[src/rtl/acc_issue.sv]
// acc_issue: per-lane frame accumulator with saturation, parameter-table lookup and tagged result
module acc_issue #(
  parameter int DN   = 6,
  parameter int PSW  = 16,
  parameter int DW   = 22,
  parameter int MULW = 9,
  parameter int CW2  = 7,
  parameter int NE   = 8
) (
  input  logic                clk,
  input  logic                rst_n,
  input  logic [DN*PSW-1:0]   in_data,
  input  logic                in_valid,
  input  logic                in_last,
  input  logic [2:0]          in_grp,
  input  logic [CW2-1:0]      in_tag,
  input  logic                cfg_we,
  input  logic [2:0]          cfg_addr,
  input  logic [15:0]         cfg_wdata,
  input  logic                cfg_clr_sat,
  output logic [DN*DW-1:0]    m_data1,
  output logic                m_valid1,
  output logic [CW2+15:0]     m_ctrl,
  output logic                sat_flag
);
  typedef enum logic {IDLE, ACC} state_t;
  state_t st, st_n;
  logic [DN*DW-1:0] acc, sat_sum;
  logic [DN-1:0] clip;
  logic [15:0] tbl [NE];
  logic [2:0] grp_q, grp_s;
  logic [CW2-1:0] tag_q, tag_s;
  logic first, emit;
  assign first = in_valid && st == IDLE;
  assign emit  = in_valid && in_last;
  assign grp_s = st == IDLE ? in_grp : grp_q;
  assign tag_s = st == IDLE ? in_tag : tag_q;
  for (genvar i = 0; i < DN; i++) begin : g_lane
    logic [DW:0] sum;
    assign sum = (st == ACC ? {acc[i*DW+DW-1], acc[i*DW +: DW]} : '0)
               + {{(DW+1-PSW){in_data[i*PSW+PSW-1]}}, in_data[i*PSW +: PSW]};
    assign clip[i] = sum[DW] ^ sum[DW-1];
    assign sat_sum[i*DW +: DW] = clip[i] ? {sum[DW], {(DW-1){~sum[DW]}}} : sum[DW-1:0];
  end
  // next state: any accepted beat opens a frame unless it is the last one
  always_comb begin
    st_n = in_valid ? (in_last ? IDLE : ACC) : st;
  end
  // state, accumulator, frame context captured on the first beat, sticky saturation (set beats clear)
  always_ff @(posedge clk) begin
    if (!rst_n) begin
      st       <= IDLE;
      acc      <= '0;
      grp_q    <= '0;
      tag_q    <= '0;
      sat_flag <= 1'b0;
    end else begin
      st <= st_n;
      if (in_valid) acc <= in_last ? '0 : sat_sum;
      if (first) begin
        grp_q <= in_grp;
        tag_q <= in_tag;
      end
      sat_flag <= (in_valid && |clip) || (sat_flag && !cfg_clr_sat);
    end
  end
  // parameter table; a same-cycle read sees the old entry
  always_ff @(posedge clk) begin
    if (!rst_n) for (int k = 0; k < NE; k++) tbl[k] <= '0;
    else if (cfg_we) tbl[cfg_addr] <= cfg_wdata;
  end
  // result registers: pulse valid, hold data/ctrl until the next emit
  always_ff @(posedge clk) begin
    if (!rst_n) begin
      m_data1  <= '0;
      m_ctrl   <= '0;
      m_valid1 <= 1'b0;
    end else begin
      m_valid1 <= emit;
      if (emit) begin
        m_data1 <= sat_sum;
        m_ctrl  <= {tag_s, tbl[grp_s][15:MULW], tbl[grp_s][MULW-1:0]};
      end
    end
  end
endmodule

[config.mk]
export PLATFORM = asap7
export DESIGN_NAME = acc_issue
export DESIGN_NICKNAME = d
export VERILOG_FILES = /design/src/rtl/acc_issue.sv
export SDC_FILE = /design/constraint.sdc
export NUM_CORES = 1
export LEC_CHECK = 0
export BUFFER_PORTS_ARGS = -buffer_cell BUFx4_ASAP7_75t_R
export CAP_MARGIN = 20
export CORE_ASPECT_RATIO = 1.25
export CORE_MARGIN = 2
export CORE_UTILIZATION = 29
export CORNER = WC
export DETAILED_ROUTE_END_ITERATION = 7
export PLACE_DENSITY = 0.48
export REMOVE_ABC_BUFFERS = 1
export SYNTH_ARGS = -nofsm -noshare
export SYNTH_HDL_FRONTEND = slang
export SYNTH_SLANG_ARGS = --single-unit
[constraint.sdc]
# times in ps, capacitances in fF
create_clock -name clk -period 1050 [get_ports clk]
set_clock_uncertainty 5 [all_clocks]
set_input_delay 157.5 -clock clk [delete_from_list [all_inputs] [get_ports clk]]
set_output_delay 157.5 -clock clk [all_outputs]
set_load 10 [all_outputs]
==> results of run 1 <==
==> cell families after synthesis <==
family / Yosys count / share of synthesized area
and+or+nand+nor: 900 / 0.199
AOI/OAI and AO/OA: 977 / 0.282
buffers and inverters: 726 / 0.102
xor gates and xnor gates: 215 / 0.0855
adders and majority gates: 64 / 0.0229
DFF: 428 / 0.308
==> registers in the layout (all words and copies together) (netlist names) <==
| register | count |
|---|---|
| acc | 132 |
| m_data1 | 132 |
| tbl | 128 |
| m_ctrl | 23 |
| tag_q | 7 |
| grp_q | 3 |
| m_valid1 | 1 |
| sat_flag | 1 |
| st | 1 |
==> cell type report <==
type,count,area share
multi-input combinational,2156,0.532
sequential,428,0.279
timing repair buffer,427,0.0924
inverter,458,0.0449
tap,386,0.0251
clock buffer,42,0.0238
clock inverter,8,0.00257
==> cells in the mapped netlist (6+ instances only) <==
library cell,instances
OR2x2,79
DFFHQNx1,428
OAI21x1,42
XNOR2x1,7
OR4x1,15
XOR2x2,41
OR3x1,100
XNOR2x2,166
NOR3x1,6
AO221x1,19
AO31x2,8
NOR2x1,195
INVx1,457
AO21x1,260
AND3x1,178
AO32x1,72
NAND3x1,7
BUFx3,18
AND4x1,18
FAx1,12
NAND2x1,143
OAI22x1,190
AOI22x1,10
AND2x2,150
BUFx6f,6
MAJx2,52
OA22x2,10
AOI21x1,36
AO22x1,56
BUFx2,234
OA211x2,127
OA21x2,128
==> repair_timing <==
action | 4_1_cts | 5_1_grt
endpoints found under the setup margin | 24 | 55
resized for setup | 0 | 5
hold endpoints to repair | 0 | 0
cloned | 0 | 0
setup buffers | 5 | 5
pin swaps | 3 | 4
==> metrics by stage <==
step | instance area [sq um] | instances | utilization
3_3_place_gp | 435 | 3845 | 0.314
4_1_cts | 448 | 3900 | 0.323
3_5_place_dp | 435 | 3845 | 0.314
2_1_floorplan | 383 | 3042 | -
5_1_grt | 448 | 3905 | 0.323
6_report | 448 | 3905 | 0.323
==> metal layers <==
metal | wire, um | vias up | part of all wire
M1 | - | 11600 | -
M2 | 4950 | 17100 | 0.42
M3 | 5340 | 1355 | 0.46
M4 | 1190 | 124 | 0.10
M5 | 185 | 0 | 0.016
M6 | 0 | 0 | 0
M7 | 0 | - | 0
==> critical path: stages (launching register included) <==
cell and delay, ps:
DFFHQNx3 131, BUFx6f 50, BUFx3 61, OR2x2 54
OA31x2 37, OA33x2 62, OAI22x1 32, AO221x1 57
AO21x1 37, OA22x2 42, OAI21x1 21, OAI21x1 18
FAx1 89, XNOR2x2 77, INVx1 46, AND3x1 57
OA21x2 34, OR4x1 27, AO32x1 37
==> power by group through the flow <==
stage	clock network [mW]	logic, mW	registers (mW)
2_1_floorplan	0	0.213	0.442
3_3_place_gp	0	0.286	0.440
3_5_place_dp	0	0.285	0.440
4_1_cts	0.323	0.287	0.428
5_1_grt	0.336	0.299	0.428
6_report	0.316	0.285	0.428
==> path summary, 6_finish.rpt <==
kind	startpoint	end	slack (ps)	cells after the start
worst max-delay path	st	acc[86]	34	18
worst min-delay path	cfg_clr_sat	sat_flag	55	3
worst max register to register	st	acc[86]	34	18
worst min register to register	m_data1[74]	m_data1[74]	71	1
==> out/qor.yml, run 1 <==
combPwrFrac: 0.277
n_fill_cell: 6625
clkPwrFrac: 0.307
synthCells: 3310
hpwl_um: 8680
setup_slack_ps: 34.2
rows: 154
cts_num_sinks: 428
drt-total-wl_um: 11700
initial_core_util: 0.292
die_w_um: 37.4
async_flop_share: 0
hold_buffers: 0
cap_viol_max_count: 0
worst_slew_pin_slew_ps: 242
drive_above_1_share: 0.359
yosysWarnings: 1
grt_util_m2: 0.188
switching_power_uw: 326
numCtsBuffers: 28
leakagePower_nw: 5770
netlist_area_sq_um: 405
p_seq_frac: 0.415
power_switching_share: 0.317
rsz0062_at_grt: "yes"
register_area_sq_um: 125
final_cell_mix: "455 x INVx1, 427 x DFFHQNx1, 285 x BUFx4"
wl_per_cell_um: 2.99
synth_area_per_cell_sq_um: 0.122
synth_flop_cell: "DFFHQNx1"
peakVddDrop_mv: 0.930
grt_first_pass_wirelength_um: 16700
ys_ff_latch: 428
die_height_um: 45.8
nets: 3642
fin_setup_tns_ps: 0
yosysTopAreaCell: "DFFHQNx1"
max_freq_mhz: 984
worstPathArrival_ps: 1138
setup_violations: 0
final_hold_viol_count: 0
core_area_sq_um: 1390
busiest_layer: "M2"
drc: 0
cts_root_buf: "BUFx8"
postRouteAntennaNets: 0
dp_slack_ps: -39.3
multiInputGateArea_sq_um: 239
drt-initial-drc-count: 623
die-area_sq_um: 1710
maxSlewHeadroom: 0.242
intPower_uw: 698
routed-via-count: 30200
place.gp.congestion: 0.563
areaGrowthSynthToFinish_pct: 10.7
routed_via_density: 7.73
yosysTopAreaCellShare: 0.308
p_total_mw: 1.03
io_pins: 288
synth.area.top_cells: "DFFHQNx1 31%, OAI22x1 6.8%, XNOR2x2 6.6%, AO21x1 5.6%, INVx1 4.9%"
path_max_fanout: 21
layout.cells.most_common: "INVx1"
grt_max_degree: 78
cp.required_ps: 1172
grt_pass1_vias: 26700
dr.pass1.iters: 4
drv_slew: 0
grt.total_usage: 0.0783
clock_latency_ps: 152
port_buffers: 287
fin_crit_ps: 1016
synth.distinct_cells: 48
m3_usage: 0.152
path_clk_slew_ps: 24
cp-end-kind: "register"
htree_levels: 1
yosysSeqAreaShare: 0.308
criticalPathCategory: "reg2reg"
grt-ovfl-total: 0
cts_tree: "done"
start_kind: "register"
status: "finished, final reports clean"
cts.path.max_buffers: 3
worstHoldPathType: "in2reg"
num_antenna_cells: 0
grt.m4_usage: 0.0318
finalCritPeriodShare: 0.967
holdWs_ps: 54.7
p_per_area_nw_per_um2: 2300
(Power assumes the default switching activity.)
==> inputs of run 2 (changes only) <==
--- a/config.mk
+++ b/config.mk
@@ -9,10 +9,10 @@
 export CAP_MARGIN = 20
 export CORE_ASPECT_RATIO = 1.25
 export CORE_MARGIN = 2
-export CORE_UTILIZATION = 29
+export CORE_UTILIZATION = 35
 export CORNER = WC
 export DETAILED_ROUTE_END_ITERATION = 7
-export PLACE_DENSITY = 0.48
+export PLACE_DENSITY = 0.56
 export REMOVE_ABC_BUFFERS = 1
 export SYNTH_ARGS = -nofsm -noshare
 export SYNTH_HDL_FRONTEND = slang
==> run 2 against run 1 <==
First-iteration DRC count grew 5.3%; core utilization grew 6.4 points; register-to-register slack lost 14 ps; setup slack lost 14 ps; clock power is essentially flat.
==> out/qor.yml, run 2 (synthesis results as in run 1) <==
status: "finished, final reports clean"
cts_root_buf: "BUFx8"
cp.required_ps: 1168
criticalPathCategory: "reg2reg"
port_buffers: 287
path_max_fanout: 39
grt_max_degree: 89
cts_tree: "done"
htree_levels: 1
drv_slew: 0
fin_crit_ps: 1030
wl_per_cell_um: 2.85
reg_top3: "acc: 132 flops, m_data1: 132 flops, tbl: 128 flops"
postRouteAntennaNets: 0
max_freq_mhz: 971
worstPathArrival_ps: 1148
switching_power_uw: 321
post-route-cell-area_sq_um: 445
place.gp.congestion: 0.595
setup_violations: 0
path_clk_slew_ps: 27
start_kind: "register"
drt-total-wl_um: 11000
cts.path.max_buffers: 3
cap_viol_max_count: 0
areaGrowthSynthToFinish_pct: 9.84
holdWs_ps: 58.5
drive_above_1_share: 0.353
grt-ovfl-total: 0
leakagePower_nw: 5740
layout.cells.most_common: "INVx1"
hold_buffers: 0
intPower_uw: 702
drc: 0
m4_length_um: 1150
worst_slew_pin_slew_ps: 277
die_w_um: 34.4
maxSlewHeadroom: 0.135
dr.pass1.iters: 4
drt-initial-drc-count: 656
finalCritPeriodShare: 0.981
core_area_sq_um: 1150
routed_via_density: 7.76
initial_core_util: 0.353
grt.total_usage: 0.0870
hpwl_um: 8090
p_per_area_nw_per_um2: 2310
wl_m3_um: 5010
final_cell_mix: "454 x INVx1, 427 x DFFHQNx1, 285 x BUFx4"
num_antenna_cells: 0
grt_first_pass_wirelength_um: 15900
io_pins: 288
clkPwrFrac: 0.310
r2r_slack_ps: 20
power_switching_share: 0.312
fin_util: 0.388
rows: 140
cts_num_sinks: 428
rsz0062_at_grt: "no"
peakVddDrop_mv: 1.10
grt_pass1_vias: 26300
nets: 3613
numCtsBuffers: 27
clock_latency_ps: 148
worstHoldPathType: "in2reg"
placed_area_sq_um: 432
routed-via-count: 29800
final_hold_viol_count: 0
combPwrFrac: 0.275
p_seq_frac: 0.415
fin_setup_tns_ps: 0
cp-end-kind: "register"
wl_m2_um: 4630
p_total_mw: 1.03
die_height_um: 42.0
die-area_sq_um: 1450
## run 2: cell count changes in the layout (fill, tap and decap cells not counted), sizes merged
cell | previous run | this run
BUF | 469 | 438
CKINVDC | 2 | 0
INV | 464 | 467
## run 2: power groups by stage
stage / combinational, mW / sequential, mW / clock, mW
after global routing: 0.295 / 0.428 / 0.336
after detailed placement: 0.281 / 0.440 / 0
after global placement: 0.282 / 0.440 / 0
after CTS: 0.283 / 0.427 / 0.325
final: 0.282 / 0.427 / 0.319
after floorplan: 0.213 / 0.442 / 0
## run 2: metrics by stage
step | worst slack (ps) | cells
floorplan | -2575 | 3042
global placement | 8.13 | 3780
detailed placement | -5.99 | 3780
CTS | 4.26 | 3835
global route | 0.123 | 3840
finish | 19.9 | 3840
## run 2: final timing paths
path / from / to / depth (start not counted)
setup / recovery: st / acc[79] / 18
setup reg to reg: st / acc[79] / 18
hold / removal: cfg_wdata[14] / tbl[7][14] / 2
hold reg to reg: m_data1[73] / m_data1[73] / 1
## run 2: cell type report
cell class                      count  area [sq um]
Clock buffer                       39          10.8
Clock inverter                      9         0.729
Fill cell                        5740           703
Inverter                          458          20.1
Multi-Input combinational cell   2156           239
Sequential cell                   428           125
Tap cell                          351          10.2
Timing Repair Buffer              399          39.2
## run 2: metal layers
metal  part of all wire  vias up  global-route usage
M7                    0        -                   0
M6                    0        0                   0
M5                0.015        0              0.0100
M4                 0.11      150              0.0314
M3                 0.46     1433               0.169
M2                 0.42    16700               0.213
M1                    -    11500                   -
## run 2: what timing repair did
item                                    in CTS  in global routing
resized for setup                            0                  7
endpoints found under the setup margin      12                 46
setup buffers                                7                  6
pin swaps                                    4                  4
## run 2: worst max-delay path, stage by stage, from the launching register on
cell	delay, ps
DFFHQNx3	125
BUFx3	57
BUFx10	63
OR2x2	51
OA31x2	37
OA33x2	63
OAI22x1	32
AO221x1	56
AO21x1	37
OA22x2	43
OAI21x1	20
OAI21x1	17
FAx1	91
BUFx3	60
OR2x2	66
BUFx2	56
OA21x2	42
OAI22x1	24
AND2x2	38
==> inputs of run 3 (changes only) <==
--- a/config.mk
+++ b/config.mk
@@ -9,10 +9,10 @@
 export CAP_MARGIN = 20
 export CORE_ASPECT_RATIO = 1.25
 export CORE_MARGIN = 2
-export CORE_UTILIZATION = 35
+export CORE_UTILIZATION = 55
 export CORNER = WC
 export DETAILED_ROUTE_END_ITERATION = 7
-export PLACE_DENSITY = 0.56
+export PLACE_DENSITY = 0.79
 export REMOVE_ABC_BUFFERS = 1
 export SYNTH_ARGS = -nofsm -noshare
 export SYNTH_HDL_FRONTEND = slang
==> run 3 against run 2 <==
Critical path depth is 1 lower; hold slack better by 4.8 ps; sequential share of layout area is 0.20 points higher; critical path type unchanged; critical endpoint is now acc[90]; largest power group unchanged.
==> out/qor.yml, run 3 (synthesis results as in run 1) <==
cpMostUsedCell: "AO21x1"
crit_slowest_cell: "FAx1"
port_buffers: 287
finalCritPeriodShare: 0.980
worstPathArrival_ps: 1141
final_cell_mix: "454 x INVx1, 427 x DFFHQNx1, 285 x BUFx4"
cap_viol_max_count: 0
p_seq_frac: 0.415
cts_tree: "done"
worstHoldPathType: "in2reg"
switching_power_uw: 315
postRouteAntennaNets: 0
path_max_fanout: 32
holdWs_ps: 63.3
place.gp.congestion: 0.578
die_w_um: 28.3
rows: 111
dp_slack_ps: 12.5
status: "finished, final reports clean"
drive_above_1_share: 0.352
routed-via-count: 29900
peakVddDrop_mv: 1.14
cp.required_ps: 1162
p_per_area_nw_per_um2: 2330
multiInputGateArea_sq_um: 239
fin_crit_ps: 1029
maxSlewHeadroom: 0.130
intPower_uw: 710
criticalPathCategory: "reg2reg"
io_pins: 288
reg_top3: "acc: 132 flops, m_data1: 132 flops, tbl: 128 flops"
die_height_um: 34.3
busiest_layer: "M2"
worst_slew_pin_slew_ps: 278
setup_violations: 0
cts_num_sinks: 428
register_area_sq_um: 125
wl_m2_um: 3420
leakagePower_nw: 5760
drt-initial-drc-count: 849
dr.pass1.iters: 4
cts.path.max_buffers: 3
die-area_sq_um: 970
grt_util_m2: 0.258
max_stage_delay_ps: 162
m4_length_um: 1040
grt_pass1_vias: 26700
numCtsBuffers: 25
path_clk_slew_ps: 28
rsz0062_at_grt: "yes"
cp-end-kind: "register"
drc: 0
drt-total-wl_um: 9560
grt.total_usage: 0.113
core_area_sq_um: 725
grt_first_pass_wirelength_um: 14500
fin_util: 0.609
initial_core_util: 0.558
htree_levels: 1
power_switching_share: 0.305
grt.m4_usage: 0.0250
m3_usage: 0.245
path_cells: "BUFx6f, NOR2x1, OA211x2, AO21x1, OA211x2, OA211x2, OA21x2, AO21x1, AOI21x1, AO21x1, NAND2x1, FAx1, BUFx3, AND2x2, AO21x1, OAI22x1, AND2x2"
wl_per_cell_um: 2.58
grt-ovfl-total: 0
combPwrFrac: 0.271
areaGrowthSynthToFinish_pct: 9.07
n_fill_cell: 3745
routed_via_density: 8.07
final_hold_viol_count: 0
cts_root_buf: "BUFx8"
start_kind: "register"
num_antenna_cells: 0
nets: 3610
clock_latency_ps: 142
hpwl_um: 6990
clkPwrFrac: 0.314
wl_m3_um: 4860
hold_buffers: 0
grt_max_degree: 83
max_freq_mhz: 972
drv_slew: 0
setup_slack_ps: 21.5
layout.cells.most_common: "INVx1"
==> run 3: final timing paths <==
path	startpoint	to	slack [ps]	cells after the start
setup / recovery	st	acc[90]	21	17
hold reg to reg	m_data1[35]	m_data1[35]	72	1
setup reg to reg	st	acc[90]	21	17
hold / removal	cfg_wdata[5]	tbl[6][5]	63	2
==> run 3: worst max-delay path: cells and delay by family (launching register included) <==
kind | cells | cell delay [ps]
AOI/OAI and AO/OA | 10 | 411
buffers and inverters | 2 | 143
DFF | 1 | 115
adders and majority gates | 1 | 162
and+or+nand+nor | 4 | 154
==> run 3: layout make-up <==
cell class              count  share of cell area
clock buffers              38              0.0254
clock inverters             7             0.00251
inverters                 458              0.0456
multi-input cells        2156               0.540
flip-flops and latches    428               0.283
well taps                 222              0.0147
repair buffers            398              0.0888
==> run 3: metrics by stage <==
| stage | std cells | power [mW] | area, sq um | TNS (ps) |
|---|---|---|---|---|
| after floorplan | 3042 | 0.655 | 383 | -664595 |
| final | 3707 | 1.03 | 441 | 0 |
| after detailed placement | 3659 | 0.717 | 429 | 0 |
| after global placement | 3659 | 0.716 | 429 | 0 |
| after CTS | 3704 | 1.03 | 441 | 0 |
| after global routing | 3707 | 1.05 | 441 | -2.96 |
==> run 3: power groups by stage <==
stage / Sequential [mW] / Clock, mW / Combinational (mW)
after floorplan: 0.442 / 0 / 0.213
after global placement: 0.440 / 0 / 0.276
after detailed placement: 0.440 / 0 / 0.277
after CTS: 0.428 / 0.325 / 0.278
after global routing: 0.428 / 0.336 / 0.290
final: 0.427 / 0.323 / 0.279
==> run 3: routing by layer <==
metal | up-vias | part of all wire
M1 | 11500 | -
M2 | 16500 | 0.36
M3 | 1755 | 0.51
M4 | 187 | 0.11
M5 | 0 | 0.025
M6 | 0 | 0
M7 | - | 0
==> run 3: what timing repair did <==
action | in CTS | in global routing
setup endpoints to repair | 0 | 41
resized for setup | 0 | 7
setup buffers | 0 | 3
